===== src/rtl/stage_if_prefetch_if.sv =====
// Fetch-stage bundle: instruction-memory request/ack plus the decode-side instruction stream.
// Latency: none, wires only.
// Backpressure: decode stalls through i_Stall; memory wait states through a held i_PgmAck=0.
interface stage_if_prefetch_if #(
    parameter int DATA_IBUS_WIDTH = 32,
    parameter int ADDR_IBUS_WIDTH = 32
);
    // Instruction memory side
    logic [ADDR_IBUS_WIDTH-1:0] o_PgmAddr;
    logic                       o_PgmReq;
    logic                       i_PgmAck;
    logic [DATA_IBUS_WIDTH-1:0] i_PgmInst;

    // Redirect from a later stage
    logic                       i_PCSrc;
    logic [ADDR_IBUS_WIDTH-1:0] i_PCBranch;

    // Decode side
    logic                       i_Stall;
    logic                       o_Valid;
    logic [DATA_IBUS_WIDTH-1:0] o_Inst;
    logic [ADDR_IBUS_WIDTH-1:0] o_PC;
    logic [ADDR_IBUS_WIDTH-1:0] o_PCPlus4;
    logic                       o_Fault;

    // The prefetch stage itself
    modport master (
        output o_PgmAddr, o_PgmReq, o_Valid, o_Inst, o_PC, o_PCPlus4, o_Fault,
        input  i_PgmAck, i_PgmInst, i_PCSrc, i_PCBranch, i_Stall
    );

    // Memory, redirect source and decode stage
    modport slave (
        input  o_PgmAddr, o_PgmReq, o_Valid, o_Inst, o_PC, o_PCPlus4, o_Fault,
        output i_PgmAck, i_PgmInst, i_PCSrc, i_PCBranch, i_Stall
    );
endinterface


===== src/rtl/stage_if_prefetch.sv =====
// Instruction prefetch: fetches sequentially into a FIFO_DEPTH-entry buffer, redirects on i_PCSrc.
// Latency: ack in cycle N -> o_Valid in N+1; redirect in N with zero-wait ack -> target shown in N+2.
// Backpressure: i_Stall holds the buffer head; fetching pauses (IDLE) while the buffer is full.
// Optional: define STAGE_IF_MISALIGN_CHECK_EN to fault on misaligned redirect targets.
module stage_if_prefetch #(
    parameter int                         DATA_IBUS_WIDTH = 32,
    parameter int                         ADDR_IBUS_WIDTH = 32,
    parameter int                         FIFO_DEPTH      = 4,
    parameter logic [ADDR_IBUS_WIDTH-1:0] RESET_ADDR      = '0
) (
    input  logic          i_Clock,
    input  logic          i_Reset,
    stage_if_prefetch_if.master pf_io
);

    localparam int                PTR_W   = $clog2(FIFO_DEPTH);
    localparam int                CNT_W   = PTR_W + 1;
    localparam logic [CNT_W-1:0]  DEPTH_C = CNT_W'(FIFO_DEPTH);
    localparam logic [ADDR_IBUS_WIDTH-1:0] WORD_INC   = ADDR_IBUS_WIDTH'(4);
    localparam logic [ADDR_IBUS_WIDTH-1:0] ALIGN_MASK = ~(ADDR_IBUS_WIDTH'(3));

    // REQ: request live, result kept. DRAIN: request live, result thrown away.
`ifdef STAGE_IF_MISALIGN_CHECK_EN
    typedef enum logic [1:0] {
        S_IDLE  = 2'd0,
        S_REQ   = 2'd1,
        S_DRAIN = 2'd2,
        S_FAULT = 2'd3
    } state_t;
`else
    typedef enum logic [1:0] {
        S_IDLE  = 2'd0,
        S_REQ   = 2'd1,
        S_DRAIN = 2'd2
    } state_t;
`endif

    state_t                      state_q, state_d;
    logic [ADDR_IBUS_WIDTH-1:0]  fpc_q, fpc_d;
    logic [CNT_W-1:0]            count_q, count_d;
    logic [PTR_W-1:0]            rd_ptr_q, rd_ptr_d;
    logic [PTR_W-1:0]            wr_ptr_q, wr_ptr_d;
`ifdef STAGE_IF_MISALIGN_CHECK_EN
    logic                        fault_q, fault_d;
    logic                        misalign;
`endif

    // Buffer storage carries no reset; only count/pointers qualify it.
    logic [DATA_IBUS_WIDTH-1:0]  inst_mem [FIFO_DEPTH];
    logic [ADDR_IBUS_WIDTH-1:0]  pc_mem   [FIFO_DEPTH];

    logic                        req_live;
    logic                        have_entry;
    logic                        full;
    logic                        push;
    logic                        pop;
    logic [CNT_W-1:0]            count_nxt;
    logic [ADDR_IBUS_WIDTH-1:0]  target;

    assign req_live   = (state_q == S_REQ) || (state_q == S_DRAIN);
    assign have_entry = (count_q != '0);
    assign full       = (count_q == DEPTH_C);

    // A redirect kills both the word arriving this cycle and the head-of-buffer pop.
    assign push = (state_q == S_REQ) && pf_io.i_PgmAck && !pf_io.i_PCSrc && !full;
    assign pop  = have_entry && !pf_io.i_Stall && !pf_io.i_PCSrc;

    assign count_nxt = count_q
                     + {{(CNT_W-1){1'b0}}, push}
                     - {{(CNT_W-1){1'b0}}, pop};

    // Low address bits are ignored unless the misalignment check is built in.
    assign target = pf_io.i_PCBranch & ALIGN_MASK;
`ifdef STAGE_IF_MISALIGN_CHECK_EN
    assign misalign = (pf_io.i_PCBranch[1:0] != 2'b00);
`endif

    // Next-state logic: redirect first, then the per-state fetch sequencing.
    always_comb begin
        state_d  = state_q;
        fpc_d    = fpc_q;
        count_d  = count_nxt;
        rd_ptr_d = pop  ? rd_ptr_q + PTR_W'(1) : rd_ptr_q;
        wr_ptr_d = push ? wr_ptr_q + PTR_W'(1) : wr_ptr_q;
`ifdef STAGE_IF_MISALIGN_CHECK_EN
        fault_d  = fault_q;
`endif

        if (pf_io.i_PCSrc) begin
            count_d  = '0;
            rd_ptr_d = '0;
            wr_ptr_d = '0;
`ifdef STAGE_IF_MISALIGN_CHECK_EN
            if (misalign) begin
                // No fetch to a bad target; an outstanding request still has to finish.
                fault_d = 1'b1;
                state_d = (req_live && !pf_io.i_PgmAck) ? S_DRAIN : S_FAULT;
            end else begin
                fault_d = 1'b0;
                fpc_d   = target;
                state_d = (req_live && !pf_io.i_PgmAck) ? S_DRAIN : S_REQ;
            end
`else
            fpc_d   = target;
            state_d = (req_live && !pf_io.i_PgmAck) ? S_DRAIN : S_REQ;
`endif
        end else begin
            case (state_q)
                S_IDLE: begin
                    if (count_q < DEPTH_C) begin
                        state_d = S_REQ;
                    end
                end
                S_REQ: begin
                    if (push) begin
                        fpc_d   = fpc_q + WORD_INC;
                        state_d = (count_nxt < DEPTH_C) ? S_REQ : S_IDLE;
                    end
                end
                S_DRAIN: begin
                    if (pf_io.i_PgmAck) begin
`ifdef STAGE_IF_MISALIGN_CHECK_EN
                        state_d = fault_q ? S_FAULT : S_REQ;
`else
                        state_d = S_REQ;
`endif
                    end
                end
`ifdef STAGE_IF_MISALIGN_CHECK_EN
                S_FAULT: begin
                    state_d = S_FAULT;
                end
`endif
                default: begin
                    state_d = S_IDLE;
                end
            endcase
        end
    end

    // Control state registers; reset abandons any outstanding request.
    always_ff @(posedge i_Clock) begin
        if (i_Reset) begin
            state_q  <= S_REQ;
            fpc_q    <= RESET_ADDR;
            count_q  <= '0;
            rd_ptr_q <= '0;
            wr_ptr_q <= '0;
`ifdef STAGE_IF_MISALIGN_CHECK_EN
            fault_q  <= 1'b0;
`endif
        end else begin
            state_q  <= state_d;
            fpc_q    <= fpc_d;
            count_q  <= count_d;
            rd_ptr_q <= rd_ptr_d;
            wr_ptr_q <= wr_ptr_d;
`ifdef STAGE_IF_MISALIGN_CHECK_EN
            fault_q  <= fault_d;
`endif
        end
    end

    // Buffer write: instruction word tagged with the address it was fetched from.
    always_ff @(posedge i_Clock) begin
        if (push && !i_Reset) begin
            inst_mem[wr_ptr_q] <= pf_io.i_PgmInst;
            pc_mem[wr_ptr_q]   <= fpc_q;
        end
    end

    // Reset masks the request and valid flags combinationally so nothing escapes the reset cycle.
    assign pf_io.o_PgmReq  = !i_Reset && req_live;
    assign pf_io.o_PgmAddr = fpc_q;
    assign pf_io.o_Valid   = !i_Reset && have_entry;
    assign pf_io.o_Inst    = inst_mem[rd_ptr_q];
    assign pf_io.o_PC      = pc_mem[rd_ptr_q];
    assign pf_io.o_PCPlus4 = pc_mem[rd_ptr_q] + WORD_INC;
`ifdef STAGE_IF_MISALIGN_CHECK_EN
    assign pf_io.o_Fault   = !i_Reset && fault_q;
`else
    assign pf_io.o_Fault   = 1'b0;
`endif

endmodule


===== src/flat_wrapper.sv =====
// flat-port wrapper written by rule: the top's interface ports become plain ports
module stage_if_prefetch_flat 
#(
    parameter int                         DATA_IBUS_WIDTH = 32,
    parameter int                         ADDR_IBUS_WIDTH = 32,
    parameter int                         FIFO_DEPTH      = 4,
    parameter logic [ADDR_IBUS_WIDTH-1:0] RESET_ADDR      = '0
)
  (i_Clock, i_Reset, pf_io_o_PgmAddr, pf_io_o_PgmReq, pf_io_o_Valid, pf_io_o_Inst, pf_io_o_PC, pf_io_o_PCPlus4, pf_io_o_Fault, pf_io_i_PgmAck, pf_io_i_PgmInst, pf_io_i_PCSrc, pf_io_i_PCBranch, pf_io_i_Stall);
  stage_if_prefetch_if #(.DATA_IBUS_WIDTH(DATA_IBUS_WIDTH), .ADDR_IBUS_WIDTH(ADDR_IBUS_WIDTH)) pf_io_i ();
  input  logic i_Clock;
  input  logic i_Reset;
  output wire logic [$bits(pf_io_i.o_PgmAddr)-1:0] pf_io_o_PgmAddr;
  output wire logic [$bits(pf_io_i.o_PgmReq)-1:0] pf_io_o_PgmReq;
  output wire logic [$bits(pf_io_i.o_Valid)-1:0] pf_io_o_Valid;
  output wire logic [$bits(pf_io_i.o_Inst)-1:0] pf_io_o_Inst;
  output wire logic [$bits(pf_io_i.o_PC)-1:0] pf_io_o_PC;
  output wire logic [$bits(pf_io_i.o_PCPlus4)-1:0] pf_io_o_PCPlus4;
  output wire logic [$bits(pf_io_i.o_Fault)-1:0] pf_io_o_Fault;
  input wire logic [$bits(pf_io_i.i_PgmAck)-1:0] pf_io_i_PgmAck;
  input wire logic [$bits(pf_io_i.i_PgmInst)-1:0] pf_io_i_PgmInst;
  input wire logic [$bits(pf_io_i.i_PCSrc)-1:0] pf_io_i_PCSrc;
  input wire logic [$bits(pf_io_i.i_PCBranch)-1:0] pf_io_i_PCBranch;
  input wire logic [$bits(pf_io_i.i_Stall)-1:0] pf_io_i_Stall;
  assign pf_io_o_PgmAddr = pf_io_i.o_PgmAddr;
  assign pf_io_o_PgmReq = pf_io_i.o_PgmReq;
  assign pf_io_o_Valid = pf_io_i.o_Valid;
  assign pf_io_o_Inst = pf_io_i.o_Inst;
  assign pf_io_o_PC = pf_io_i.o_PC;
  assign pf_io_o_PCPlus4 = pf_io_i.o_PCPlus4;
  assign pf_io_o_Fault = pf_io_i.o_Fault;
  assign pf_io_i.i_PgmAck = pf_io_i_PgmAck;
  assign pf_io_i.i_PgmInst = pf_io_i_PgmInst;
  assign pf_io_i.i_PCSrc = pf_io_i_PCSrc;
  assign pf_io_i.i_PCBranch = pf_io_i_PCBranch;
  assign pf_io_i.i_Stall = pf_io_i_Stall;
  stage_if_prefetch #(.DATA_IBUS_WIDTH(DATA_IBUS_WIDTH), .ADDR_IBUS_WIDTH(ADDR_IBUS_WIDTH), .FIFO_DEPTH(FIFO_DEPTH), .RESET_ADDR(RESET_ADDR)) u_core (.i_Clock(i_Clock), .i_Reset(i_Reset), .pf_io(pf_io_i));
endmodule

===== config.mk =====
export PLATFORM = ihp-sg13g2
export DESIGN_NAME = stage_if_prefetch_flat
export DESIGN_NICKNAME = d
export VERILOG_FILES = /design/src/rtl/stage_if_prefetch_if.sv /design/src/rtl/stage_if_prefetch.sv /design/src/flat_wrapper.sv
export SDC_FILE = /design/constraint.sdc
export NUM_CORES = 1
export LEC_CHECK = 0
export BUFFER_PORTS_ARGS = -buffer_cell sg13g2_buf_2
export CAP_MARGIN = 40
export CORE_MARGIN = 22
export CORE_UTILIZATION = 55
export CTS_BUF_LIST = sg13g2_buf_16
export CTS_CLUSTER_SIZE = 7
export DETAILED_ROUTE_END_ITERATION = 10
export PLACE_DENSITY = 0.83
export SYNTH_ARGS = -nofsm -noshare
export SYNTH_HDL_FRONTEND = slang
export SYNTH_SLANG_ARGS = --single-unit

===== constraint.sdc =====
create_clock -name i_Clock -period 4.8 [get_ports i_Clock]
set_input_delay 0.96 -clock i_Clock [delete_from_list [all_inputs] [get_ports i_Clock]]
set_output_delay 0.96 -clock i_Clock [all_outputs]
set_load 0.02 [all_outputs]

# --- Yosys cells after proc, flatten, opt, wreduce, memory -nomap -nowiden ---
# Memory sizes are Yosys's and may differ from the RTL's. A register that Yosys moved wholly into a read port is not among the register bits.
# Index checks and enable logic that the tools add are counted.
word_totals:
  regBits: 41
  mem_bits_rw: 256
  output_inout_bits: 131
  input_bits: 69
  n_memories: 2
mem_list:
  columns: ["memory", "depth", "word_bits", "read_ports", "rd_clocked_by_memory_dff", "write_ports", "line", "rtl"]
  rows:
  - ["u_core.inst_mem", 4, 32, 1, 1, 1, "stage_if_prefetch.sv:49", "logic [DATA_IBUS_WIDTH-1:0] inst_mem [FIFO_DEPTH];"]
  - ["u_core.pc_mem", 4, 32, 1, 1, 1, "stage_if_prefetch.sv:50", "logic [ADDR_IBUS_WIDTH-1:0] pc_mem [FIFO_DEPTH];"]
op_classes:
  add_sub_neg: 6
  eq_ne: 6
  order_cmp: 2
  mux: 16
  reduce_logical: 23
op_table:
  columns: ["operator", "count"]
  rows:
  - ["two-way mux 32 bit", 3]
  - ["adder 32 x 3 -> 32 bit, second input constant", 2]
  - ["two-way mux 2 bit", 9]
  - ["logical AND 1 bit", 9]
  - ["less-than comparator 3 bit, second input constant", 2]
  - ["inequality test 3 x 2 -> 1 bit, second input constant", 2]
  - ["one-hot mux 2 bit (3 select lines)", 1]
  - ["logical NOT 1 bit", 5]
  - ["adder 2 x 1 -> 2 bit, second input constant", 2]
  - ["AND reduction 2 bit", 2]
  - ["nonzero test 2 bit", 2]
  - ["adder 3 x 1 -> 3 bit", 1]
  - ["== test 3 bit, second input constant", 1]
  - ["two-way mux 1 bit", 3]
  - ["inequality test 3 bit, second input constant", 1]
  - ["AND reduction 3 bit", 1]
  - ["nonzero test 3 bit", 1]
  - ["subtractor 3 x 1 -> 3 bit", 1]
  - ["== test 2 x 1 -> 1 bit, second input constant", 1]
  - ["== test 2 bit, second input constant", 1]
  - ["logical NOT 2 bit", 1]
  - ["OR reduction 2 bit", 1]
  - ["logical OR 1 bit", 1]

# --- Depth between registers and ports, before layout ---
# Gate-level depths: netlist of run 1.
depth:
  word_depth: 11
  depth_mapped: 11
  depth_no_buf: 6

# --- Worst setup path after synthesis of run 1 ---
# No wires, ideal clock.
synth_timing:
  path_kind: "reg-to-output"
  from: "reg with a tool-made name"
  to: "out pf_io_o_PCPlus4[30]"
  setup_slack_ps: 2214
  path_stages_with_launch: 9
  t_required_ps: 3840
  arrival_time_ps: 1626
  n_path_buf: 2
  path_cell_list: "dfrbpq_1 > buf_16 > buf_16 > mux4_1 > and4_1 > nand4_1 > nor4_2 > nand4_1 > xnor2_1"
synth_rtl:
  columns: ["item", "line", "rtl"]
  rows:
  - ["to (decl)", "flat_wrapper.sv:18", "output wire logic [$bits(pf_io_i.o_PCPlus4)-1:0] pf_io_o_PCPlus4;"]

==> flow_metrics.py, run 1 <==
metrics = {
    "run_status": {
        "outcome": "finished clean",
    },
    "clock_tree": {
        "ctsLongestPathBuffers": 3,
        "cts_root_buffer": "buf_16",
        "cts_hold_repair.buffers": 0,
        "worstSkewPairLatency_ns": 0.27,
        "sink_count_of_the_clock_tree": 289,
        "path_clk_slew_ns": 0.02,
        "postCtsResizedCells": 0,
        "cts_tree": "built",
        "cts_inserted_buffers": 51,
        "ctsHtreeMaxLevel": 3,
        "postCtsSetupBuffers": 0,
    },
    "floorplanning": {
        "core_area_sq_um": 45420,
        "row_count": 56,
        "die_w_um": 259.0,
        "pin_count": 200,
        "chipHeight_um": 259.0,
        "die-area_sq_um": 67090,
        "n_tap_cell": 0,
        "starting_density_of_the_core": 0.5598,
    },
    "critical_path": {
        "worstPathCellList": "buf_1, buf_1, mux4_1, and4_1, nand4_1, nor4_2, nand4_1, xnor2_1, buf_2",
        "cp_data_required_time_ns": 3.84,
        "criticalPathCategory": "reg2out",
        "crit_path_top_delay_cell": "nor4_2",
        "cp-end-kind": "output port",
        "worstPathBufferInverterCount": 3,
        "rr_worst_depth": 9,
        "critical_path.startpoint_type": "flip-flop",
        "r2r_setup_slack_ns": 2.10,
        "worst_ep_arrival_time_ns": 2.80,
        "reg2reg_from": "u_core.state_q[0]$_SDFFE_PP1P_",
        "cpLargestDelayFamily": "simple AND/OR/NAND/NOR gates",
        "cpPeakStageDelay_ns": 0.42,
        "worstReg2RegEnd": "u_core.pc_mem[0][6]$_DFFE_PP_",
        "max_fanout_on_critical_path": 8,
    },
    "grt": {
        "grt_start_max_net_pins": 9,
        "grt-ovfl-total": 0,
        "antenna_found_initial": 0,
        "grt_first_pass_wirelength_mm": 76.52,
        "globalRouteTotalUtil": 0.09997,
        "first_global_vias": 10120,
    },
    "detailed_routing": {
        "post_drt_via_cell_ratio": 5.966,
        "drtAntennaViolNets": 0,
        "dr.max_layer_used": "Metal4",
        "drt-total-wl_mm": 50.91,
        "dr.first_iter.drc_count": 526,
        "route.layer.metal2.wl_mm": 27.43,
        "drc": 0,
        "wl_metal3_mm": 22.25,
        "route.metal4.wl_mm": 1.235,
        "firstDrtPassIters": 5,
        "route.vias.total": 9402,
        "route.detailed.wl_per_inst_um": 32.30,
    },
    "yosys": {
        "yosysWarnings": 1,
        "synth_ff_type": "dfrbpq_1",
        "synth_seq_cells": 289,
        "synth.yosys.seq_area_share": 0.5568,
        "netlist_cell_types": 37,
        "syn-instance-count": 1046,
        "post_synth.cell_area_avg_sq_um": 24.31,
        "netlist_area_sq_um": 25430,
    },
    "pwr": {
        "static-leakage-power_uw": 1.098,
        "power.share.clock": 0.372,
        "switching_share": 0.1772,
        "power_frac_comb": 0.100,
        "power.density_cell_area_nw_per_um2": 214.9,
        "ir_worst_vdd_mv": 3.274,
        "seq_power_share": 0.528,
        "netSwitchingPower_uw": 1205,
        "internal_power_uw": 5595,
    },
    "layout": {
        "nets": 1640,
        "antenna_cells_inserted": 0,
        "area_growth_syn_to_layout_pct": 24.45,
        "final_design_area_no_fill_sq_um": 31650,
        "layout-drive-gt1-share": 0.1624,
        "mostFrequentLayoutCells": "dfrbpq_1, tiehi, mux2_1",
    },
    "timing": {
        "final.period_utilization": 0.7825,
        "maxClockFrequency_mhz": 266.2,
        "setup_total_negative_slack_ns": 0,
        "timing_max_transition_violations_final": 0,
        "grt_setup_unrepaired": "no",
        "drv_fanout": 0,
        "finalHoldWorstSlack_ns": 0.3131,
        "timing.max_slew.rel_slack": 0.6577,
        "hold_viol": 0,
        "timing.final.setup_violations": 0,
        "worst_pin_slew_ns": 0.8583,
        "fin_crit_ns": 3.756,
        "clock-skew-final_ns": 0.006861,
    },
    "placed_design": {
        "post-dp-hpwl_mm": 39.30,
        "detailed_place.area_sq_um": 29010,
        "gp_congestion": 0.5535,
        "io_buffers": 190,
    },
    "hold_path": {
        "hold_path.startpoint": "u_core.pc_mem[2][21]$_DFFE_PP_",
        "hold_path_depth": 1,
        "class_of_the_tightest_hold_or_removal_check": "reg2reg",
        "worstHoldEndpoint": "u_core.pc_mem[2][21]$_DFFE_PP_",
    },
    "job": {
        "maxCapViolCount": 0,
    },
}
synthesized netlist by cell type (6+ instances only):
library cell / n / area, sq um
dfrbpq_1: 289 / 14160
mux2_1: 255 / 4627
buf_1: 71 / 515.3
mux4_1: 62 / 2362
nand2_1: 38 / 275.8
buf_2: 37 / 335.7
a21oi_1: 34 / 308.4
nor2_1: 29 / 210.5
xnor2_1: 27 / 391.9
nand3_1: 26 / 235.9
and2_1: 20 / 181.4
o21ai_1: 20 / 181.4
nand4_1: 18 / 196.0
xor2_1: 16 / 232.2
a22oi_1: 13 / 141.0
inv_1: 13 / 70.76
and4_1: 12 / 174.2
nor3_1: 12 / 108.9
nor2b_1: 11 / 99.79
a21o_1: 6 / 76.20
and3_1: 6 / 76.20
area by class of cell:
class / instances / area [sq um]
Clock buffer: 58 / 2631
Fill cell: 1892 / 13770
Inverter: 13 / 70.76
Multi-Input combinational cell: 628 / 10170
Sequential cell: 289 / 14160
Tie cell: 296 / 2148
Timing Repair Buffer: 292 / 2471
metal layers:
metal	up-vias	track usage
Metal1	4827	-
Metal5	-	0
Metal3	202	0.1537
Metal4	0	0.0005257
Metal2	4373	0.2568
worst max-delay path by stage:
stage / startpoint / to / slack [ns] / cells after the start
after global placement: flip-flop / pf_io_o_Inst[6] / 1.31 / 7
final: flip-flop / pf_io_o_PCPlus4[31] / 1.04 / 9
after detailed placement: flip-flop / pf_io_o_PCPlus4[31] / 1.27 / 8
after floorplan: flip-flop / pf_io_o_PCPlus4[30] / 2.21 / 8
after global routing: flip-flop / pf_io_o_PCPlus4[31] / 0.74 / 9
after CTS: flip-flop / pf_io_o_PCPlus4[31] / 0.93 / 9
kinds of logic (layout without fill, tap and decap cells):
logic type,after synthesis,count (layout),synth area share
mux,317,317,0.2749
flops,289,289,0.5568
simple gates,191,191,0.07029
buf+inv,127,363,0.04282
compound gates,77,77,0.03009
xor+xnor,43,43,0.02455
other cells,2,296,0.0005709
registers in the layout (all words and copies together), names as in the netlist, named ones only:
name / flops
u_core.pc_mem: 120
u_core.state_q: 2
u_core.wr_ptr_q: 2
u_core.inst_mem: 128
u_core.pf_io.o_PgmAddr: 30
u_core.rd_ptr_q: 2
u_core.count_q: 3
power groups by stage:
stage / Combinational (uW) / Sequential, uW / Clock (uW)
after floorplan: 438 / 3590 / 0
after global placement: 665 / 3610 / 0
after detailed placement: 675 / 3620 / 0
after CTS: 681 / 3590 / 2540
after global routing: 732 / 3610 / 2630
final: 677 / 3590 / 2530
worst register-to-register path: cells and delay by family, from the launching register on:
| kind | cells | stage delay [ns] |
|---|---|---|
| AND/OR/NAND/NOR | 4 | 1.10 |
| multiplexers | 1 | 0.22 |
| flip-flops | 1 | 0.24 |
| AO/OA/AOI/OAI | 1 | 0.18 |
| buffers and inverters | 3 | 0.84 |
through the flow:
stage / setup WS [ns] / util / cells / total power, uW
after detailed placement: 1.268 / 0.6388 / 1518 / 4292
after floorplan: 2.214 / - / 1340 / 4029
after global placement: 1.305 / 0.6388 / 1518 / 4273
after CTS: 0.9332 / 0.6967 / 1576 / 6815
after global routing: 0.7421 / 0.6967 / 1576 / 6971
final: 1.044 / 0.6967 / 1576 / 6801
(Power assumes the default switching activity.)
==> run 2, diff against run 1 <==
ABC_AREA = 1   (was default)
clock period = 3.6 ns   (was 4.8 ns; I/O delays follow)
==> flow_metrics.py, run 2 <==
metrics = {
    "clock_tree": {
        "ctsHtreeMaxLevel": 3,
        "ctsLongestPathBuffers": 3,
        "cts_root_buffer": "buf_16",
        "cts_hold_repair.buffers": 0,
        "sink_count_of_the_clock_tree": 289,
        "path_clk_slew_ns": 0.02,
        "cts_tree": "built",
        "cts_inserted_buffers": 51,
        "worstSkewPairLatency_ns": 0.27,
    },
    "yosys": {
        "synth_area_leader_cell": "dfrbpq_1",
        "synth_ff_type": "dfrbpq_1",
        "ys_top_cells_by_area": "dfrbpq_1, nand2_1, o21ai_1, a21oi_1, buf_1",
        "synth.most_common_cell": "nand2_1",
        "yosysWarnings": 1,
        "most_numerous_cell_types_in_the_synthesized_netlist": "nand2_1, dfrbpq_1, o21ai_1",
        "synthDominantCellAreaShare": 0.5563,
        "netlist_cell_types": 28,
        "post_synth.cell_area_avg_sq_um": 15.42,
        "syn-instance-count": 1651,
        "netlist_area_sq_um": 25450,
        "synth.yosys.seq_area_share": 0.5563,
        "synth_seq_cells": 289,
    },
    "timing": {
        "hold_viol": 0,
        "worst_pin_slew_ns": 0.6272,
        "layout_setup_ws_ns": -0.07293,
        "fin_crit_ns": 3.673,
        "timing.final.setup_violations": 4,
        "timing_max_transition_violations_final": 0,
        "final.period_utilization": 1.020,
        "timing.max_slew.rel_slack": 0.7499,
        "drv_fanout": 0,
        "grt_setup_unrepaired": "yes",
        "clock-skew-final_ns": 0.006502,
        "maxClockFrequency_mhz": 272.3,
    },
    "hold_path": {
        "class_of_the_tightest_hold_or_removal_check": "reg2reg",
        "hold_path_depth": 2,
    },
    "detailed_routing": {
        "drc": 0,
        "drtAntennaViolNets": 0,
        "drt-total-wl_mm": 56.54,
        "dr.first_iter.drc_count": 806,
        "post_drt_via_cell_ratio": 5.794,
        "route.detailed.wl_per_inst_um": 24.81,
        "firstDrtPassIters": 5,
        "route.vias.total": 13210,
    },
    "critical_path": {
        "max_fanout_on_critical_path": 8,
        "cp_data_required_time_ns": 2.88,
        "path_depth": 24,
        "rr_worst_depth": 16,
        "critPathMostFrequentCell": "buf_2",
        "criticalPathCategory": "reg2out",
        "crit_path_top_delay_cell": "dfrbpq_2",
        "worstPathCellList": "buf_8, inv_16, buf_16, nand2_2, a22oi_1, buf_1, nand4_1, nor3_2, nand4_1, buf_2, nor3_2, nand4_1, buf_2, nor3_2, nand4_1, buf_2, nor3_2, buf_1, buf_2, nand2_2, inv_2, nand2_2, xnor2_1, buf_2",
        "critical_path.startpoint_type": "flip-flop",
        "worst_ep_arrival_time_ns": 2.95,
        "cpLargestDelayFamily": "simple AND/OR/NAND/NOR gates",
        "cpPeakStageDelay_ns": 0.19,
        "worstPathBufferInverterCount": 11,
        "cp-end-kind": "output port",
    },
    "pwr": {
        "static-leakage-power_uw": 1.026,
        "power.density_cell_area_nw_per_um2": 276.7,
        "ir_worst_vdd_mv": 5.836,
    },
    "placed_design": {
        "gp_congestion": 0.5675,
        "post-dp-hpwl_mm": 42.34,
        "io_buffers": 190,
        "placement.setup.worst_slack_ns": -0.1208,
    },
    "layout": {
        "filler_cell_count": 2022,
        "mostFrequentLayoutCells": "nand2_1, tiehi, dfrbpq_1",
        "final_common_cell": "nand2_1",
        "antenna_cells_inserted": 0,
        "max_flop_register": "u_core.inst_mem",
        "area_growth_syn_to_layout_pct": 28.27,
        "nets": 2343,
        "layout.core_utilization": 0.7172,
        "largest_reg_flops": 128,
        "layout-drive-gt1-share": 0.1312,
    },
    "floorplanning": {
        "die-area_sq_um": 67140,
        "row_count": 56,
        "chipHeight_um": 259.1,
        "n_tap_cell": 0,
        "core_area_sq_um": 45520,
        "die_w_um": 259.1,
        "starting_density_of_the_core": 0.5592,
        "pin_count": 200,
    },
    "grt": {
        "antenna_found_initial": 0,
        "grt_start_max_net_pins": 9,
        "grt-ovfl-total": 0,
        "globalRouteTotalUtil": 0.1089,
        "first_global_vias": 13080,
        "grt_first_pass_wirelength_mm": 86.52,
    },
    "run_status": {
        "outcome": "complete, but fails checks",
        "violations": "negative setup slack",
    },
    "job": {
        "maxCapViolCount": 0,
    },
}
run 2: cell count changes in the layout (fill, tap and decap cells not counted), moves of 12 or more:
cell | previous run | this run
and2_1 | 20 | 1
nor2_1 | 29 | 41
o21ai_1 | 20 | 285
mux2_1 | 255 | 0
mux4_1 | 62 | 0
a21oi_1 | 34 | 125
nand2_2 | 0 | 13
a22oi_1 | 13 | 65
nand2_1 | 38 | 437
nand3_1 | 26 | 63
inv_1 | 13 | 130
and4_1 | 12 | 0
buf_1 | 101 | 191
run 2: worst reg2reg max path: stages (launching register included):
cell,delay (ns)
dfrbpq_1,0.24
inv_2,0.12
nor3_2,0.20
nand4_1,0.25
nor3_1,0.22
nand4_1,0.27
nor3_2,0.13
nand4_1,0.21
nor3_1,0.19
nand4_1,0.27
nor3_2,0.14
inv_1,0.08
nor2_1,0.14
nand3_1,0.14
a21oi_1,0.10
nand2_1,0.08
nand2_1,0.03
run 2: power breakdown:
group	internal [uW]	switching [uW]	total (uW)
Combinational	318	568	886
Sequential	4690	97.2	4790
Clock	2340	1020	3360
Total	7350	1690	9030
run 2: metrics by stage:
stage	TNS, ns	cells	hold slack [ns]	cell area [sq um]	total power (uW)
final	-0.1969	2279	0.2862	32650	9034
after global routing	-1.524	2279	0.3009	32650	9269
after CTS	-0.04836	2276	0.2885	32580	9032
after detailed placement	-0.1663	2173	0.2809	29500	5657
after global placement	-0.02457	2173	0.2769	29500	5623
after floorplan	0	1945	0.2679	27590	5306
run 2: repair_timing:
item / in CTS / in global routing
gates cloned: 0 / 0
setup buffers: 45 / 14
setup endpoints to repair: 8 / 13
resized for setup: 22 / 6
pin swaps: 17 / 13
run 2: worst paths after layout:
| check | start | end | slack (ns) |
|---|---|---|---|
| min | u_core.inst_mem[1][19]$_DFFE_PP_ | u_core.inst_mem[1][19]$_DFFE_PP_ | 0.29 |
| max reg2reg | u_core.pf_io.o_PgmAddr[4]$_SDFFE_PP0P_ | u_core.pf_io.o_PgmAddr[31]$_SDFFE_PP0P_ | 0.66 |
| min reg2reg | u_core.inst_mem[1][19]$_DFFE_PP_ | u_core.inst_mem[1][19]$_DFFE_PP_ | 0.29 |
| max | flip-flop | pf_io_o_PCPlus4[29] | -0.07 |
run 2: area by class of cell:
class / instances / area (sq um) / share of cell area
timing repair buffer: 399 / 3404 / 0.1043
clock buffer: 58 / 2631 / 0.08058
inverter: 135 / 782.0 / 0.02395
multi-input combinational: 1102 / 9522 / 0.2917
sequential: 289 / 14160 / 0.4338
tie: 296 / 2148 / 0.06580
run 2: logic make-up (layout without fill, tap and decap cells):
family                    after synthesis  count (layout)  share of synthesized area
other                                   2             296                  0.0005703
buffers and inverters                 258             592                    0.07022
DFF                                   289             289                     0.5563
and+or+nand+nor                       595             595                     0.1812
xor gates and xnor gates               27              27                    0.01540
AOI/OAI and AO/OA                     480             480                     0.1763
run 2: routing by layer:
layer | routed length, um | track usage | share of wire
Metal3 | 24080 | 0.1643 | 0.43
Metal4 | 3002 | 0.004723 | 0.053
Metal2 | 29440 | 0.2795 | 0.52
Metal5 | 16 | 0 | 0.00028
==> run 3, diff against run 2 <==
BUFFER_PORTS_ARGS = -buffer_cell sg13g2_buf_4   (was -buffer_cell sg13g2_buf_2)
PLACE_DENSITY = default   (was 0.83)
PLACE_DENSITY_LB_ADDON = 0.3   (was default)
==> flow_metrics.py, run 3 (same netlist as run 2, synthesis figures left out) <==
metrics = {
    "clock_tree": {
        "path_clk_slew_ns": 0.02,
        "cts_root_buffer": "buf_16",
        "cts_inserted_buffers": 51,
        "cts_tree": "built",
        "worstSkewPairLatency_ns": 0.27,
        "ctsHtreeMaxLevel": 3,
        "ctsLongestPathBuffers": 3,
        "sink_count_of_the_clock_tree": 289,
    },
    "detailed_routing": {
        "drt-total-wl_mm": 55.03,
        "drtAntennaViolNets": 0,
        "route.detailed.wl_per_inst_um": 24.36,
        "dr.first_iter.drc_count": 799,
        "route.vias.total": 12850,
        "firstDrtPassIters": 5,
        "post_drt_via_cell_ratio": 5.690,
        "drc": 0,
    },
    "timing": {
        "fin_crit_ns": 3.531,
        "setup_total_negative_slack_ns": 0,
        "timing.final.setup_violations": 0,
        "maxClockFrequency_mhz": 283.2,
        "worst_pin_slew_ns": 0.4907,
        "grt_setup_unrepaired": "yes",
        "clock-skew-final_ns": 0.004771,
        "timing.max_slew.rel_slack": 0.8043,
        "hold_viol": 0,
        "timing_max_transition_violations_final": 0,
        "layout_setup_ws_ns": 0.06898,
        "drv_fanout": 0,
        "final.period_utilization": 0.9808,
    },
    "grt": {
        "globalRouteTotalUtil": 0.1079,
        "grt-ovfl-total": 0,
        "grt_start_max_net_pins": 9,
        "first_global_vias": 13140,
        "antenna_found_initial": 0,
        "grt_first_pass_wirelength_mm": 86.67,
    },
    "critical_path": {
        "worstPathCellList": "buf_8, inv_16, buf_1, buf_1, nand2_1, a22oi_1, nand4_1, nor3_2, nand4_1, nor3_2, nand4_1, buf_4, nor3_2, nand4_1, xnor2_1, buf_4",
        "critPathMostFrequentCell": "nand4_1",
        "crit_path_top_delay_cell": "a22oi_1",
        "criticalPathCategory": "reg2out",
        "cpLargestDelayFamily": "simple AND/OR/NAND/NOR gates",
        "worstPathBufferInverterCount": 6,
        "max_fanout_on_critical_path": 8,
        "cp_data_required_time_ns": 2.88,
        "cpPeakStageDelay_ns": 0.30,
        "critical_path.startpoint_type": "flip-flop",
        "cp-end-kind": "output port",
        "r2r_setup_slack_ns": 0.74,
        "worst_ep_arrival_time_ns": 2.81,
    },
    "layout": {
        "antenna_cells_inserted": 0,
        "max_flop_register": "u_core.inst_mem",
        "ff_latch_area_sq_um": 14160,
        "largest_reg_flops": 128,
        "final_common_cell": "nand2_1",
        "area_growth_syn_to_layout_pct": 31.47,
        "multi_input_gate_area_in_the_final_layout_sq_um": 9507,
        "nets": 2323,
        "mostFrequentLayoutCells": "nand2_1, tiehi, dfrbpq_1",
        "final_cells": 2259,
        "filler_cell_count": 2036,
        "layout-drive-gt1-share": 0.1284,
    },
    "placed_design": {
        "io_buffers": 190,
        "numPlacedInstances": 2181,
        "placement.setup.worst_slack_ns": -0.1937,
        "post-dp-hpwl_mm": 42.37,
        "gp_congestion": 0.5826,
    },
    "floorplanning": {
        "core_area_sq_um": 45520,
        "die_w_um": 259.1,
        "n_tap_cell": 0,
        "starting_density_of_the_core": 0.5592,
        "die-area_sq_um": 67140,
        "pin_count": 200,
        "chipHeight_um": 259.1,
        "row_count": 56,
    },
    "pwr": {
        "ir_worst_vdd_mv": 10.17,
        "design_power_total_uw": 9131,
        "power.density_cell_area_nw_per_um2": 272.9,
        "static-leakage-power_uw": 0.9863,
    },
    "job": {
        "maxCapViolCount": 0,
    },
    "run_status": {
        "outcome": "finished clean",
    },
    "hold_path": {
        "class_of_the_tightest_hold_or_removal_check": "reg2reg",
    },
}
==> run 3: cell count changes in the layout (fill, tap and decap cells not counted), sizes merged <==
cell | before | now
buf | 457 | 437
==> run 3: final cells by class <==
type                    instances  area share
clock buffers                  58     0.07862
inverters                     135     0.02337
multi-input cells            1102      0.2841
flip-flops and latches        289      0.4232
tie cells                     296     0.06420
repair buffers                379      0.1265
==> run 3: where the power goes <==
group,internal (uW),total (uW),switching (uW)
clock,2340,3370,1030
combinational,417,971,553
sequential,4690,4790,99.4
==> run 3: worst reg2reg max path: cells and delay by family, from the launching register on <==
kind                   cells  stage delay [ns]
AND/OR/NAND/NOR           13             2.22
flip-flops                 1             0.24
buffers and inverters      2             0.19
AO/OA/AOI/OAI              1             0.10
==> run 3: repair_timing <==
action / 4_1_cts / 5_1_grt
setup endpoints to repair: 9 / 8
gates resized for setup: 14 / 4
setup buffers: 17 / 3
hold endpoints to repair: 0 / 0
hold buffers: 0 / 0
pin swaps: 12 / 10
==> run 3: layer usage <==
layer | part of all wire | up-vias | global-route usage | wire [um]
Metal1 | - | 6615 | - | -
Metal4 | 0.035 | 4 | 0.002493 | 1911
Metal2 | 0.53 | 5872 | 0.2741 | 29090
Metal5 | 0.00075 | - | 0 | 41
Metal3 | 0.44 | 363 | 0.1666 | 23990
==> run 3: final timing paths <==
| check | from | to | cells past startpoint |
|---|---|---|---|
| worst max-delay path | flip-flop | pf_io_o_PCPlus4[31] | 16 |
| worst min-delay path | u_core.pc_mem[1][25]$_DFFE_PP_ | u_core.pc_mem[1][25]$_DFFE_PP_ | 2 |
| worst min register to register | u_core.pc_mem[1][25]$_DFFE_PP_ | u_core.pc_mem[1][25]$_DFFE_PP_ | 2 |
| worst max register to register | u_core.pf_io.o_PgmAddr[4]$_SDFFE_PP0P_ | u_core.pf_io.o_PgmAddr[31]$_SDFFE_PP0P_ | 16 |
==> run 3: through the flow <==
step	utilization	hold WS (ns)	area, sq um
finish	0.7351	0.2868	33460
floorplan	-	0.2679	27590
global placement	0.6720	0.2777	30590
global route	0.7351	0.3021	33460
detailed placement	0.6720	0.2808	30590
CTS	0.7344	0.2886	33430
